### src/rtl/con_port_seq_pkg.sv
// Shared constants and state encoding for the data-memory console port sequencer.
package con_port_seq_pkg;

    localparam int unsigned DATAMEM_BITS = 10;
    localparam int unsigned WORD_WIDTH   = 32;
    localparam int unsigned CPS_ADDR_W   = DATAMEM_BITS + 1;
    localparam int unsigned CPS_WORD_W   = WORD_WIDTH;

    localparam logic       OP_DUMP    = 1'b0;
    localparam logic       OP_LOAD    = 1'b1;
    localparam logic [3:0] CON_WE_ALL = 4'hF;

    typedef enum logic [2:0] {
        ST_IDLE    = 3'd0,
        ST_LOAD    = 3'd1,
        ST_D_ISSUE = 3'd2,
        ST_D_WAIT  = 3'd3,
        ST_D_HOLD  = 3'd4,
        ST_FIN     = 3'd5
    } state_t;

endpackage

### src/rtl/con_port_seq.sv
// Console port sequencer: streams LOAD words into DATAMEM or DUMPs words out
// through a valid/ready handshake, one command at a time.
module con_port_seq
    import con_port_seq_pkg::*;
#(
    parameter int unsigned ADDR_W = CPS_ADDR_W,
    parameter int unsigned WORD_W = CPS_WORD_W,
    parameter int unsigned RD_LAT = 1
) (
    input  logic              CLK,
    input  logic              rst,
    input  logic              cmd_valid,
    output logic              cmd_ready,
    input  logic              cmd_op,
    input  logic [ADDR_W-1:0] cmd_base,
    input  logic [ADDR_W:0]   cmd_count,
    input  logic              wr_valid,
    input  logic [WORD_W-1:0] wr_data,
    output logic              wr_ready,
    output logic              rd_valid,
    output logic [WORD_W-1:0] rd_data,
    output logic [ADDR_W-1:0] rd_addr,
    input  logic              rd_ready,
    output logic              busy,
    output logic              done,
    output logic [3:0]        con_write,
    output logic [ADDR_W-1:0] con_addr,
    output logic [WORD_W-1:0] con_in,
    input  logic [WORD_W-1:0] con_out
);

    state_t              state_q, state_d;
    logic [ADDR_W-1:0]   ptr_q;
    logic [ADDR_W:0]     rem_q;
    logic [1:0]          wait_q;
    logic [ADDR_W-1:0]   con_addr_q;
    logic                cmd_fire, wr_fire, rd_fire, last_word;

    assign cmd_ready = (state_q == ST_IDLE);
    assign wr_ready  = (state_q == ST_LOAD);
    assign busy      = (state_q != ST_IDLE);
    assign done      = (state_q == ST_FIN);

    assign cmd_fire  = cmd_valid && cmd_ready;
    assign wr_fire   = wr_valid && wr_ready;
    assign rd_fire   = rd_ready && (state_q == ST_D_HOLD);
    assign last_word = (rem_q == (ADDR_W+1)'(1));

    // Console writes are combinational so each LOAD handshake writes in its own cycle.
    assign con_write = wr_fire ? CON_WE_ALL : 4'h0;
    assign con_in    = wr_fire ? wr_data : '0;
    assign con_addr  = (wr_fire || state_q == ST_D_ISSUE) ? ptr_q : con_addr_q;

    always_ff @(posedge CLK) begin
        if (rst) state_q <= ST_IDLE;
        else     state_q <= state_d;
    end

    always_comb begin
        state_d = state_q;
        case (state_q)
            ST_IDLE: begin
                if (cmd_fire) begin
                    if (cmd_count == '0)      state_d = ST_FIN;
                    else if (cmd_op == OP_LOAD) state_d = ST_LOAD;
                    else                        state_d = ST_D_ISSUE;
                end
            end
            ST_LOAD:    if (wr_fire && last_word) state_d = ST_FIN;
            ST_D_ISSUE: state_d = ST_D_WAIT;
            ST_D_WAIT:  if (wait_q == 2'd0) state_d = ST_D_HOLD;
            ST_D_HOLD:  if (rd_fire) state_d = last_word ? ST_FIN : ST_D_ISSUE;
            ST_FIN:     state_d = ST_IDLE;
            default:    state_d = ST_IDLE;
        endcase
    end

    // Pointer/remaining count, read-latency counter and DUMP output register.
    always_ff @(posedge CLK) begin
        if (rst) begin
            ptr_q      <= '0;
            rem_q      <= '0;
            wait_q     <= 2'd0;
            con_addr_q <= '0;
            rd_valid   <= 1'b0;
            rd_data    <= '0;
            rd_addr    <= '0;
        end else begin
            case (state_q)
                ST_IDLE: begin
                    if (cmd_fire) begin
                        ptr_q <= cmd_base;
                        rem_q <= cmd_count;
                    end
                end
                ST_LOAD: begin
                    if (wr_fire) begin
                        con_addr_q <= ptr_q;
                        ptr_q      <= ptr_q + ADDR_W'(1);
                        rem_q      <= rem_q - (ADDR_W+1)'(1);
                    end
                end
                ST_D_ISSUE: begin
                    con_addr_q <= ptr_q;
                    wait_q     <= 2'(RD_LAT - 1);
                end
                ST_D_WAIT: begin
                    if (wait_q == 2'd0) begin
                        rd_data  <= con_out;
                        rd_addr  <= ptr_q;
                        rd_valid <= 1'b1;
                    end else begin
                        wait_q <= wait_q - 2'd1;
                    end
                end
                ST_D_HOLD: begin
                    if (rd_fire) begin
                        rd_valid <= 1'b0;
                        ptr_q    <= ptr_q + ADDR_W'(1);
                        rem_q    <= rem_q - (ADDR_W+1)'(1);
                    end
                end
                default: ;
            endcase
        end
    end

endmodule
### config.mk
export PLATFORM = ihp-sg13g2
export DESIGN_NAME = con_port_seq
export DESIGN_NICKNAME = d
export VERILOG_FILES = /design/src/rtl/con_port_seq_pkg.sv /design/src/rtl/con_port_seq.sv
export SDC_FILE = /design/constraint.sdc
export NUM_CORES = 1
export LEC_CHECK = 0
export ABC_AREA = 1
export BUFFER_PORTS_ARGS = -buffer_cell sg13g2_buf_2
export CAP_MARGIN = 5
export CORE_ASPECT_RATIO = 1.4
export CORE_MARGIN = 20
export CORE_UTILIZATION = 45
export CTS_CLUSTER_DIAMETER = 200
export DETAILED_ROUTE_END_ITERATION = 10
export PLACE_DENSITY = 0.77
export SYNTH_ARGS = -nofsm -noshare
export SYNTH_HDL_FRONTEND = slang
export SYNTH_SLANG_ARGS = --single-unit
### constraint.sdc
create_clock -name CLK -period 1.1 [get_ports CLK]
set_clock_uncertainty 0.05 [all_clocks]
set_input_delay 0.055 -clock CLK [delete_from_list [all_inputs] [get_ports CLK]]
set_output_delay 0.055 -clock CLK [all_outputs]
set_load 0.1 [all_outputs]
## Word-level counts from Yosys, hierarchy flattened

Index checks and enable logic that the tools add are counted.

- Register bits: 83
- Bits of input ports: 93
- Output and inout port bits: 95
- Word-level logic and storage cells: 68

- $add $sub $neg: 3
- Equality and inequality tests: 12
- Mux-type cells: 26
- Reduce and logical (&&, ||, !) cells: 19

Operator list:

| cell | number |
|---|---|
| $mux W11 | 5 |
| $mux W12 | 3 |
| $pmux W12 S3 | 1 |
| $pmux W11 S3 | 1 |
| $mux W32 | 1 |
| $pmux W11 S2 | 1 |
| $mux W3 | 6 |
| $pmux W3 S5 | 1 |
| $eq A12 B1 Y1 const B | 1 |
| $logic_not A12 Y1 | 1 |
| $sub A12 B1 Y12 const B | 1 |
| $add A11 B1 Y11 const B | 1 |
| $reduce_and A4 Y1 | 2 |
| $eq A3 B2 Y1 const B | 2 |
| $eq A3 B3 Y1 const B | 2 |
| $ne A2 B1 Y1 const B | 3 |
| $ne A2 B2 Y1 const B | 3 |
| $reduce_and A2 Y1 | 3 |
| $reduce_bool A2 Y1 | 3 |
| $reduce_bool A3 Y1 | 2 |
| $logic_and A1 B1 Y1 | 4 |
| $mux W2 | 2 |
| $mux W4 | 1 |
| $pmux W2 S2 | 1 |
| 8 further kinds | 9 |

## Depth between registers and ports, before layout

Gate-level depths: netlist of run 1.

- Depth in word-level cells: 5
- Depth in mapped cells: 12
- Depth with buffers taken out: 12

## Least setup slack after synthesis of run 1

No wires, ideal clock.

- Path kind: reg2reg
- Start: register state_q[1]
- End: register ptr_q[4]
- Setup time: 138 ps
- Data arrival time: 1900 ps
- Required time: 912 ps
- Path slack: -987 ps
- Stages on the path, launching flop included: 9
- Path buffers: 1
- Clock period less this slack: 2087 ps
- Cells stage by stage: dfrbpq_1 > nor3_2 > inv_1 > nand2_2 > nand2_2 > inv_4 > buf_8 > o21ai_1 > a221oi_1

- Longest elaborated chain between the ends: 4
- Elaborated cells on any way between the ends: 12
- Classes of those cells: eq/ne (5); mux (1); reduce/logical (6)

Ends and longest elaborated chain:

| element | line | source |
|---|---|---|
| start, declared | con_port_seq.sv:32 | `state_t state_q, state_d;` |
| start signal, assigned | con_port_seq.sv:56 | `else state_q <= state_d;` |
| $logic_not A3 Y1 * | con_port_seq.sv:39 | `assign cmd_ready = (state_q == ST_IDLE);` |
| net cmd_ready | con_port_seq.sv:13 | `output logic cmd_ready,` |
| $logic_and A1 B1 Y1 | con_port_seq.sv:44 | `assign cmd_fire = cmd_valid && cmd_ready;` |
| $ne A2 B1 Y1 (no line) | -- |  |
| $reduce_and A4 Y1 (no line) | -- |  |
| end signal, assigned | con_port_seq.sv:92 | `ptr_q <= cmd_base;` |
| end signal, assigned | con_port_seq.sv:99 | `ptr_q <= ptr_q + ADDR_W'(1);` |
| end signal, assigned | con_port_seq.sv:119 | `ptr_q <= ptr_q + ADDR_W'(1);` |
| end, declared | con_port_seq.sv:33 | `logic [ADDR_W-1:0] ptr_q;` |

The timed path passes the listed nets; every way through them passes the cells marked *.
A chain may end at the register's enable or synchronous reset.

## Worst setup path after layout of run 1

- Start: register state_q[2]
- End: register ptr_q[4]

- Longest elaborated chain between the ends: 4
- Elaborated cells on any way between the ends: 12
- Classes of those cells: eq/ne (5); mux (1); reduce/logical (6)

Ends and longest elaborated chain:

| element | line |
|---|---|
| $eq A3 B1 Y1, or another cell as far along | con_port_seq.sv:40, con_port_seq.sv:89 |
| $logic_and A1 B1 Y1 (on tied branches) | con_port_seq.sv:45, con_port_seq.sv:44, con_port_seq.sv:46 |
| $ne A2 B1 Y1 (no line) or $ne A2 B2 Y1 (tied branches) | -- |
| $reduce_and A4 Y1 (no line) | -- |

Parallel ways exist; a longest one is shown, timed or not.

==> results.toml, run 1 <==
[min_path]
hp-start = "cmd_count[5]"
hold_end = "rem_q[5]$_SDFFE_PP0P_"
hold_class = "in2reg"
holdPathStages = 4

[outcome]
outcome = "complete, but fails checks"
violations = "fanout limit, setup timing"

[yosys]
synth_area_um2 = 8041
yosys.cell_types.count = 26
synth_cells = 555
synth-warning-count = 1
ys_seq_area_frac = 0.5056
synth_seq_cells = 83
syn_area_per_cell_um2 = 14.49

[route]
wire_per_inst_um = 37.18
drcViolationCount = 0
routed_wl_um = 38410
drtPass1Iterations = 5
dr_total_vias = 6607
avgViaCountPerCell = 6.396
first_iter_violations = 725
ant_nets = 0

[worst_setup_path]
reg2regPathDepth = 11
required_ps = 1150
crit_fanout = 8
r2r_start = "state_q[2]$_SDFFE_PP0P_"
crit_type = "reg2reg"
rr_endpoint = "ptr_q[4]$_SDFFE_PP0P_"
critPathLaunchType = "flip-flop"
endpoint_kind = "flip-flop"
crit_arrival_ps = 1660
rrSetupSlack_ps = -510

[sta]
worstMarginPinSlew_ps = 283.2
maxSlewHeadroom = 0.8871
fin_setup_tns_ps = -34560
holdWs_ps = 35.67
rsz0062_at_grt = "true"
setup_slack_ps = -505.2
finalHoldViolations = 0
drv_slew = 0
drv_fanout = 1
min_period_ps = 1605
setup_violations = 132
fmax_ghz = 0.6230
post-route-period-util = 1.459

[placement]
place.gp.congestion = 0.6336
pre_cts_ws_ps = -176.5
post_dp_cell_area_um2 = 12840
port_buffers = 187
place_inst = 905
hpwl_um = 18400

[pwr]
sequentialPowerShare = 0.248
p_int_mw = 13.24
swShare = 0.3971
p_switching_mw = 8.720
finalPower_mw = 21.96
p_comb_frac = 0.598
ir_worst_vdd_mv = 30.50
power_density_nw_per_um2 = 1336
pwr-share-clk = 0.154
power.leakage_nw = 324.5

[die]
die_area_um2 = 30320
die_x_um = 153.0
io_pins = 188
tap_cells = 0
num_rows = 41
dieHeight_um = 198.2
core_area_um2 = 17480
initial_utilization = 0.4600

[grt]
grt_max_degree = 17
track_usage = 0.1355
antenna_found_initial = 0
grt_overflow = 0
grt_pass1_wl_um = 44880
grt_pass1_vias = 5672

[layout]
layout-drive-gt1-share = 0.4153
diodes = 0
area_growth_pct = 104.3
fin_cells = 1033
layout_commonest_cell = "buf_2"
nets = 1115
postLayoutCellArea_um2 = 16430
fin_util = 0.9399
final_cell_mix = "buf_2, buf_1, inv_1, buf_16, tiehi"

[clock_tree]
cts.htree.levels = 4
cts_tree = "built"
cts.sinks = 83
clk_latency_ps = 300
clockRootBuffer = "buf_8"
clk_path_buf_depth = 2
cts_buffers = 17
path_clk_slew_ps = 30

[run]
maxCapViolCount = 0
==> Yosys cell counts <==
| cell | n | area (um^2) |
|---|---|---|
| buf_4 | 4 | 58.06 |
| inv_4 | 3 | 32.66 |
| a21oi_2 | 1 | 14.52 |
| dfrbpq_1 | 83 | 4066 |
| nor2b_1 | 38 | 344.7 |
| nor2_2 | 3 | 32.66 |
| nand2_1 | 31 | 225.0 |
| nor2_1 | 46 | 333.8 |
| a21oi_1 | 79 | 716.7 |
| nor3_2 | 4 | 65.32 |
| nand3_1 | 12 | 108.9 |
| a221oi_1 | 5 | 72.58 |
| buf_8 | 2 | 47.17 |
| o21ai_1 | 74 | 671.3 |
| nand4_1 | 1 | 10.89 |
| nor3_1 | 5 | 45.36 |
| nand2b_1 | 13 | 117.9 |
| buf_2 | 8 | 72.58 |
| buf_1 | 22 | 159.7 |
| nor4_1 | 4 | 43.55 |
| inv_2 | 4 | 29.03 |
| tiehi | 1 | 7.258 |
| xnor2_1 | 2 | 29.03 |
| a21o_1 | 13 | 165.1 |
| nand2_2 | 8 | 87.09 |
| inv_1 | 89 | 484.4 |
==> what timing repair did <==
action	4_1_cts	5_1_grt
endpoints found under the hold margin	47	0
gates resized for setup	110	114
cloned	0	0
pin swaps	22	50
setup buffers	33	35
setup endpoints to repair	132	132
hold buffers	47	0
==> worst max-delay path by stage <==
stage / from / end / cells after the start
final: state_q[2]$_SDFFE_PP0P_ / ptr_q[4]$_SDFFE_PP0P_ / 11
after global routing: state_q[2]$_SDFFE_PP0P_ / con_addr[1] / 11
after CTS: state_q[0]$_SDFFE_PP0P_ / con_addr[1] / 12
after detailed placement: state_q[0]$_SDFFE_PP0P_ / rd_data[20]$_SDFFE_PP0P_ / 10
after global placement: state_q[0]$_SDFFE_PP0P_ / rd_data[20]$_SDFFE_PP0P_ / 10
after floorplan: state_q[2]$_SDFFE_PP0P_ / ptr_q[4]$_SDFFE_PP0P_ / 8
==> final cells by class <==
| class | instances | area [um^2] |
|---|---|---|
| clock buffer | 17 | 749.3 |
| tie | 83 | 602.4 |
| multi-input combinational | 339 | 3496 |
| fill | 325 | 1051 |
| inverter | 96 | 635.0 |
| timing repair buffer | 402 | 6800 |
| sequential | 83 | 4077 |
| clock inverter | 13 | 70.76 |
==> registers in the layout, indices dropped and copies added (netlist names) <==
register and count:
rd_addr 11, con_addr_q 11, rem_q 12, ptr_q 11
state_q 3, rd_valid 1, wait_q 2, rd_data 32
==> worst max-delay path: stages (launching register included) <==
cell and delay, ps:
dfrbpq_2 220, nor2_2 110, nand2_2 90, buf_2 100
buf_8 80, nand2_2 50, inv_4 40, buf_8 90
buf_16 80, nand2b_1 60, o21ai_1 120, a221oi_1 310
==> power by group through the flow <==
stage / Combinational, mW / Clock, mW / Sequential, mW
6_report: 13.1 / 3.38 / 5.45
5_1_grt: 13.5 / 3.49 / 5.48
4_1_cts: 10.6 / 3.23 / 5.33
3_5_place_dp: 9.33 / 0 / 5.35
3_3_place_gp: 9.10 / 0 / 5.32
2_1_floorplan: 4.77 / 0 / 6.01
==> per-layer routing <==
layer	share of wire	vias to the layer above	GRT usage	wire, um
Metal5	0.0020	-	0	78
Metal4	0.17	18	0.02216	6640
Metal3	0.35	680	0.1688	13320
Metal2	0.48	3190	0.3816	18370
Metal1	-	2719	-	-
==> cells by family (layout without fill, tap and decap cells) <==
group                  Yosys count  after routing  synth area share
XOR/XNOR                         2              2          0.003610
AND/OR/NAND/NOR                165            165            0.1760
flip-flops                      83             83            0.5056
buffers and inverters          132            528            0.1099
other                            1             83         0.0009025
AO/OA/AOI/OAI                  172            172            0.2040
(Power assumes the default switching activity.)
==> inputs of run 2 (changes only) <==
- BUFFER_PORTS_ARGS: -buffer_cell sg13g2_buf_2 -> unset
- CORE_UTILIZATION: 45 -> 55
- DONT_BUFFER_PORTS: unset -> 1
- PLACE_DENSITY: 0.77 -> 0.76
==> results.toml, run 2 <==
[yosys]
ys_seq_area_frac = 0.5056
synthTopCellsByCount = "inv_1, dfrbpq_1, a21oi_1"
synth-warning-count = 1
synth.most_common_cell = "inv_1"
ys_top_cells_by_area = "dfrbpq_1, a21oi_1, o21ai_1"
synth_seq_cells = 83
synth_ff_type = "dfrbpq_1"
syn_area_per_cell_um2 = 14.49
synth_top_cell_area_share = 0.5056
synth_cells = 555
synth_area_um2 = 8041
yosysTopAreaCell = "dfrbpq_1"
yosys.cell_types.count = 26

[die]
die_x_um = 142.2
io_pins = 188
num_rows = 37
initial_utilization = 0.5650
dieHeight_um = 183.1

[placement]
post_dp_cell_area_um2 = 10870
place_inst = 791
hpwl_um = 16710
port_buffers = 0
place.gp.congestion = 0.6260

[outcome]
tool.error = "[ERROR DPL-0033] detailed placement checks failed during check placement."
outcome = "stopped before the end"
stop_stage = "5_1_grt"

[sta]
worst_endpoint = "con_addr[1]"
worst-ep-kind = "output port"

[clock_tree]
clk_path_buf_depth = 2
clockRootBuffer = "buf_8"
cts_buffers = 17
cts.htree.levels = 4
cts.sinks = 83

[grt]
grt_max_degree = 28
antenna_found_initial = 0
run 2: timing repair:
item	CTS
hold endpoints to repair	72
setup buffers	43
gates resized for setup	95
pin swaps	12
hold buffers	59
setup endpoints to repair	130
run 2: kinds of logic after synthesis:
family | Yosys count | share of synthesized area
and+or+nand+nor | 165 | 0.1760
other | 1 | 0.0009025
buffers and inverters | 132 | 0.1099
AOI/OAI and AO/OA | 172 | 0.2040
DFF | 83 | 0.5056
xor gates and xnor gates | 2 | 0.003610
run 2: stage by stage:
| stage | worst slack [ps] | hold slack (ps) | utilization |
|---|---|---|---|
| 2_1_floorplan | -653.1 | 92.22 | - |
| 3_3_place_gp | -64.76 | 78.72 | 0.7635 |
| 3_5_place_dp | -150.7 | 76.86 | 0.7635 |
| 4_1_cts | -317.1 | 20.46 | 0.9597 |
==> inputs of run 3 (changes only) <==
- CORE_ASPECT_RATIO: 1.4 -> unset
- CORE_UTILIZATION: 55 -> 40
- CTS_CLUSTER_DIAMETER: 200 -> unset
- PLACE_DENSITY: 0.76 -> unset
- PLACE_DENSITY_LB_ADDON: unset -> 0.15
- clock period: 1.1 -> 1.43 ns (I/O delays scaled with it)
==> results.toml, run 3 (synthesis gave the netlist of run 1 again) <==
[layout]
largest-register = "rd_data"
multi_input_area_um2 = 3231
fin_util = 0.6507
diodes = 0
postLayoutCellArea_um2 = 12540
reg_top3 = "rd_data: 32 flops, rem_q: 12 flops"
final_cell_mix = "buf_1, inv_1, tiehi, dfrbpq_1, a21oi_1"
nFillCells = 958
fin_cells = 860
nets = 942
area_growth_pct = 55.91
layout-drive-gt1-share = 0.1988
largest_reg_flops = 32
layout_commonest_cell = "buf_1"
seqCellArea_um2 = 4072

[sta]
rsz0062_at_grt = "true"
drv_fanout = 1
fin_setup_tns_ps = 0
finalHoldViolations = 0
drv_slew = 0
min_period_ps = 1406
setup_violations = 0
fmax_ghz = 0.7111
post-route-period-util = 0.9834
maxSlewHeadroom = 0.8195
worstMarginPinSlew_ps = 452.7
holdWs_ps = 31.39

[clock_tree]
cts_tree = "built"
clockRootBuffer = "buf_8"
cts.sinks = 83
clk_path_buf_depth = 2
cts_buffers = 17
clk_latency_ps = 290
path_clk_slew_ps = 30
cts.htree.levels = 4

[die]
die_x_um = 181.8
initial_utilization = 0.4173
io_pins = 188
num_rows = 36
tap_cells = 0
die_area_um2 = 33050
dieHeight_um = 181.8
core_area_um2 = 19270

[grt]
grt_pass1_wl_um = 31690
track_usage = 0.08472
antenna_found_initial = 0
grt_overflow = 0
grt_max_degree = 24
grt_pass1_vias = 4478

[route]
first_iter_violations = 280
ant_nets = 0
drtPass1Iterations = 4
avgViaCountPerCell = 5.197
drcViolationCount = 0
routed_wl_um = 21130
routedLengthmetal2_um = 12110
dr_total_vias = 4469
dr_wl_metal3_um = 8452
wire_per_inst_um = 24.57
wl_metal4_um = 564

[pwr]
power_density_nw_per_um2 = 1027
power.leakage_nw = 537.7
ir_worst_vdd_mv = 12.18

[worst_setup_path]
crit_arrival_ps = 1280
critPathLaunchType = "flip-flop"
endpoint_kind = "output pin"
required_ps = 1310
crit_fanout = 8
crit_type = "reg2out"

[placement]
port_buffers = 0
place.gp.congestion = 0.5462
place_inst = 746
hpwl_um = 15910
post_dp_cell_area_um2 = 10310

[outcome]
violations = "fanout limit"
outcome = "complete, but fails checks"

[min_path]
hold_class = "in2reg"

[run]
maxCapViolCount = 0
## run 3: repair_timing
| action | in CTS | in global routing |
|---|---|---|
| hold buffers | 61 | 1 |
| gates resized for setup | 22 | 23 |
| setup buffers | 11 | 9 |
| hold endpoints to repair | 73 | 3 |
| pin swaps | 5 | 9 |
| setup endpoints to repair | 39 | 86 |
## run 3: path summary, 6_finish.rpt
kind | start | end | slack [ps] | depth (start not counted)
worst max-delay path | state_q[0]$_SDFFE_PP0P_ | con_addr[1] | 20 | 11
worst max register to register | state_q[0]$_SDFFE_PP0P_ | rem_q[11]$_SDFFE_PP0P_ | 60 | 9
worst min-delay path | cmd_op | state_q[1]$_SDFFE_PP0P_ | 30 | 4
worst min register to register | rd_addr[4]$_SDFFE_PP0P_ | rd_addr[4]$_SDFFE_PP0P_ | 230 | 2
## run 3: worst max-delay path, stage by stage (launching register included)
cell and delay (ps):
dfrbpq_2 200, inv_4 30, nor2_2 60, nand2_2 70, nor2_2 70, inv_2 50
nand2_2 100, buf_8 110, nand2b_1 60, o21ai_1 60, inv_1 80, buf_8 120
## run 3: report_power, final
part           internal, mW  total [mW]  switching [mW]
combinational          2.28        6.27            3.99
clock                  1.70        2.47           0.773
sequential             3.92        4.13           0.208
total                  7.90        12.9            4.97
## run 3: through the flow
stage                     setup slack (ps)  total power [mW]
final                                23.77             12.87
after global routing                -87.15             13.45
after CTS                           -11.37             12.57
after detailed placement             90.63             9.680
after global placement               151.0             9.606
after floorplan                     -323.1             8.157
## run 3: cell type report
cell class	instances	share of cell area
Sequential cell	83	0.3247
Multi-Input combinational cell	339	0.2577
Clock inverter	13	0.005644
Clock buffer	17	0.05977
Tie cell	83	0.04805
Inverter	96	0.04559
Timing Repair Buffer	229	0.2585
## run 3: metal layers
layer	vias to the layer above	part of all wire	global-route usage
Metal1	2364	-	-
Metal5	-	0	0
Metal2	1997	0.57	0.2256
Metal3	108	0.40	0.1242
Metal4	0	0.027	0.001081
==> inputs of run 4 (changes only) <==
- CTS_CLUSTER_SIZE: unset -> 6
- clock period: 1.43 -> 1.5 ns (I/O delays scaled with it)
==> results.toml, run 4 (synthesis gave the netlist of run 1 again) <==
[outcome]
outcome = "complete, but fails checks"
violations = "fanout limit"

[clock_tree]
clk_path_buf_depth = 2
cts_tree = "built"
cts_buffers = 17
path_clk_slew_ps = 30
cts.sinks = 83
clk_latency_ps = 290
cts.htree.levels = 4
clockRootBuffer = "buf_8"

[sta]
fmax_ghz = 0.6960
post-route-period-util = 0.9579
fin_setup_tns_ps = 0
min_period_ps = 1437
finalHoldViolations = 0
drv_fanout = 1
setup_violations = 0
holdWs_ps = 54.67
setup_slack_ps = 63.17
rsz0062_at_grt = "true"
worstMarginPinSlew_ps = 456.2
maxSlewHeadroom = 0.8181
drv_slew = 0

[route]
avgViaCountPerCell = 5.102
wire_per_inst_um = 24.59
ant_nets = 0
dr.max_layer_used = "Metal4"
first_iter_violations = 215
routed_wl_um = 21180
wl_metal4_um = 674
dr_wl_metal3_um = 8404
routedLengthmetal2_um = 12100
drcViolationCount = 0
drtPass1Iterations = 4
dr_total_vias = 4393

[die]
dieHeight_um = 181.8
die_area_um2 = 33050
initial_utilization = 0.4173
core_area_um2 = 19270
die_x_um = 181.8
num_rows = 36
io_pins = 188
tap_cells = 0

[worst_setup_path]
worst_path_max_delay_cell = "dfrbpq_2"
endpoint_kind = "output pin"
r2r_start = "state_q[0]$_SDFFE_PP0P_"
crit_start = "state_q[0]$_SDFFE_PP0P_"
crit_fanout = 5
cpPeakStageDelay_ps = 200
crit_type = "reg2out"
reg2regPathDepth = 15
rr_endpoint = "con_addr_q[1]$_SDFFE_PP0P_"
required_ps = 1370
critPathLaunchType = "flip-flop"
rrSetupSlack_ps = 100
path_cells = "inv_4 -> nor2_2 -> nand2_2 -> nor2_2 -> inv_4 -> nand2_2 -> buf_2 -> nor2_1 -> a21o_1 -> inv_1 -> buf_8"
crit_arrival_ps = 1310

[min_path]
hold_end = "ptr_q[10]$_SDFFE_PP0P_"
hp-start = "cmd_base[10]"
holdPathStages = 5
hold_class = "in2reg"

[pwr]
power.leakage_nw = 536.6
ir_worst_vdd_mv = 13.47
power_density_nw_per_um2 = 979.8
finalPower_mw = 12.08

[placement]
hpwl_um = 15860
port_buffers = 0
place_inst = 748
place.gp.congestion = 0.5363
pre_cts_ws_ps = 111.5

[run]
maxCapViolCount = 0

[grt]
grt_overflow = 0
antenna_found_initial = 0
grt_max_degree = 24
grt_pass1_vias = 4481
track_usage = 0.08366
grt_pass1_wl_um = 31440

[layout]
reg_top3 = "rd_data: 32 flops, rem_q: 12 flops"
diodes = 0
nets = 941
final_cell_mix = "buf_1, inv_1, tiehi, dfrbpq_1, a21oi_1"
largest-register = "rd_data"
area_growth_pct = 53.34
layout-drive-gt1-share = 0.1510
layout_commonest_cell = "buf_1"
largest_reg_flops = 32
fin_cells = 861
==> run 4: worst max path at each step <==
stage                                    end  slack [ps]
finish                           con_addr[4]          60
global route                     con_addr[1]         -40
CTS                              con_addr[4]          -1
detailed placement                con_in[21]         110
global placement    rd_data[15]$_SDFFE_PP0P_         190
floorplan              ptr_q[4]$_SDFFE_PP0P_        -250
==> run 4: layout make-up <==
class                           instances  area, um^2
Clock inverter                         13       70.76
Inverter                               96       571.5
Timing Repair Buffer                  228        3092
Tie cell                               83       602.4
Fill cell                            1006        6938
Sequential cell                        83        4072
Multi-Input combinational cell        339        3159
Clock buffer                           19       763.9
==> run 4: through the flow <==
stage                       util  area [um^2]
after global routing      0.6399        12330
after detailed placement  0.5250        10120
after CTS                 0.6282        12110
final                     0.6399        12330
after global placement    0.5250        10120
after floorplan                -         8655
==> run 4: layer usage <==
layer   global-route usage  vias up
Metal2              0.2229     1933
Metal1                   -     2356
Metal3              0.1228      104
Metal4           0.0008109        0
Metal5                   0        -
==> run 4: worst max-delay path: cells and delay by family, from the launching register on <==
| family | cells | cell delay, ps |
|---|---|---|
| flops | 1 | 200 |
| buf+inv | 5 | 360 |
| simple gates | 5 | 340 |
| compound gates | 1 | 110 |
==> run 4: report_power, final <==
part	switching, mW	internal (mW)
Clock	0.749	1.63
Combinational	3.78	1.98
Sequential	0.200	3.74
==> run 4: what timing repair did <==
| item | CTS | global route |
|---|---|---|
| gates resized for setup | 20 | 29 |
| hold buffers | 63 | 1 |
| endpoints found under the hold margin | 70 | 4 |
| setup buffers | 6 | 11 |
| endpoints found under the setup margin | 30 | 37 |
| pin swaps | 3 | 6 |
| cloned | 0 | 0 |
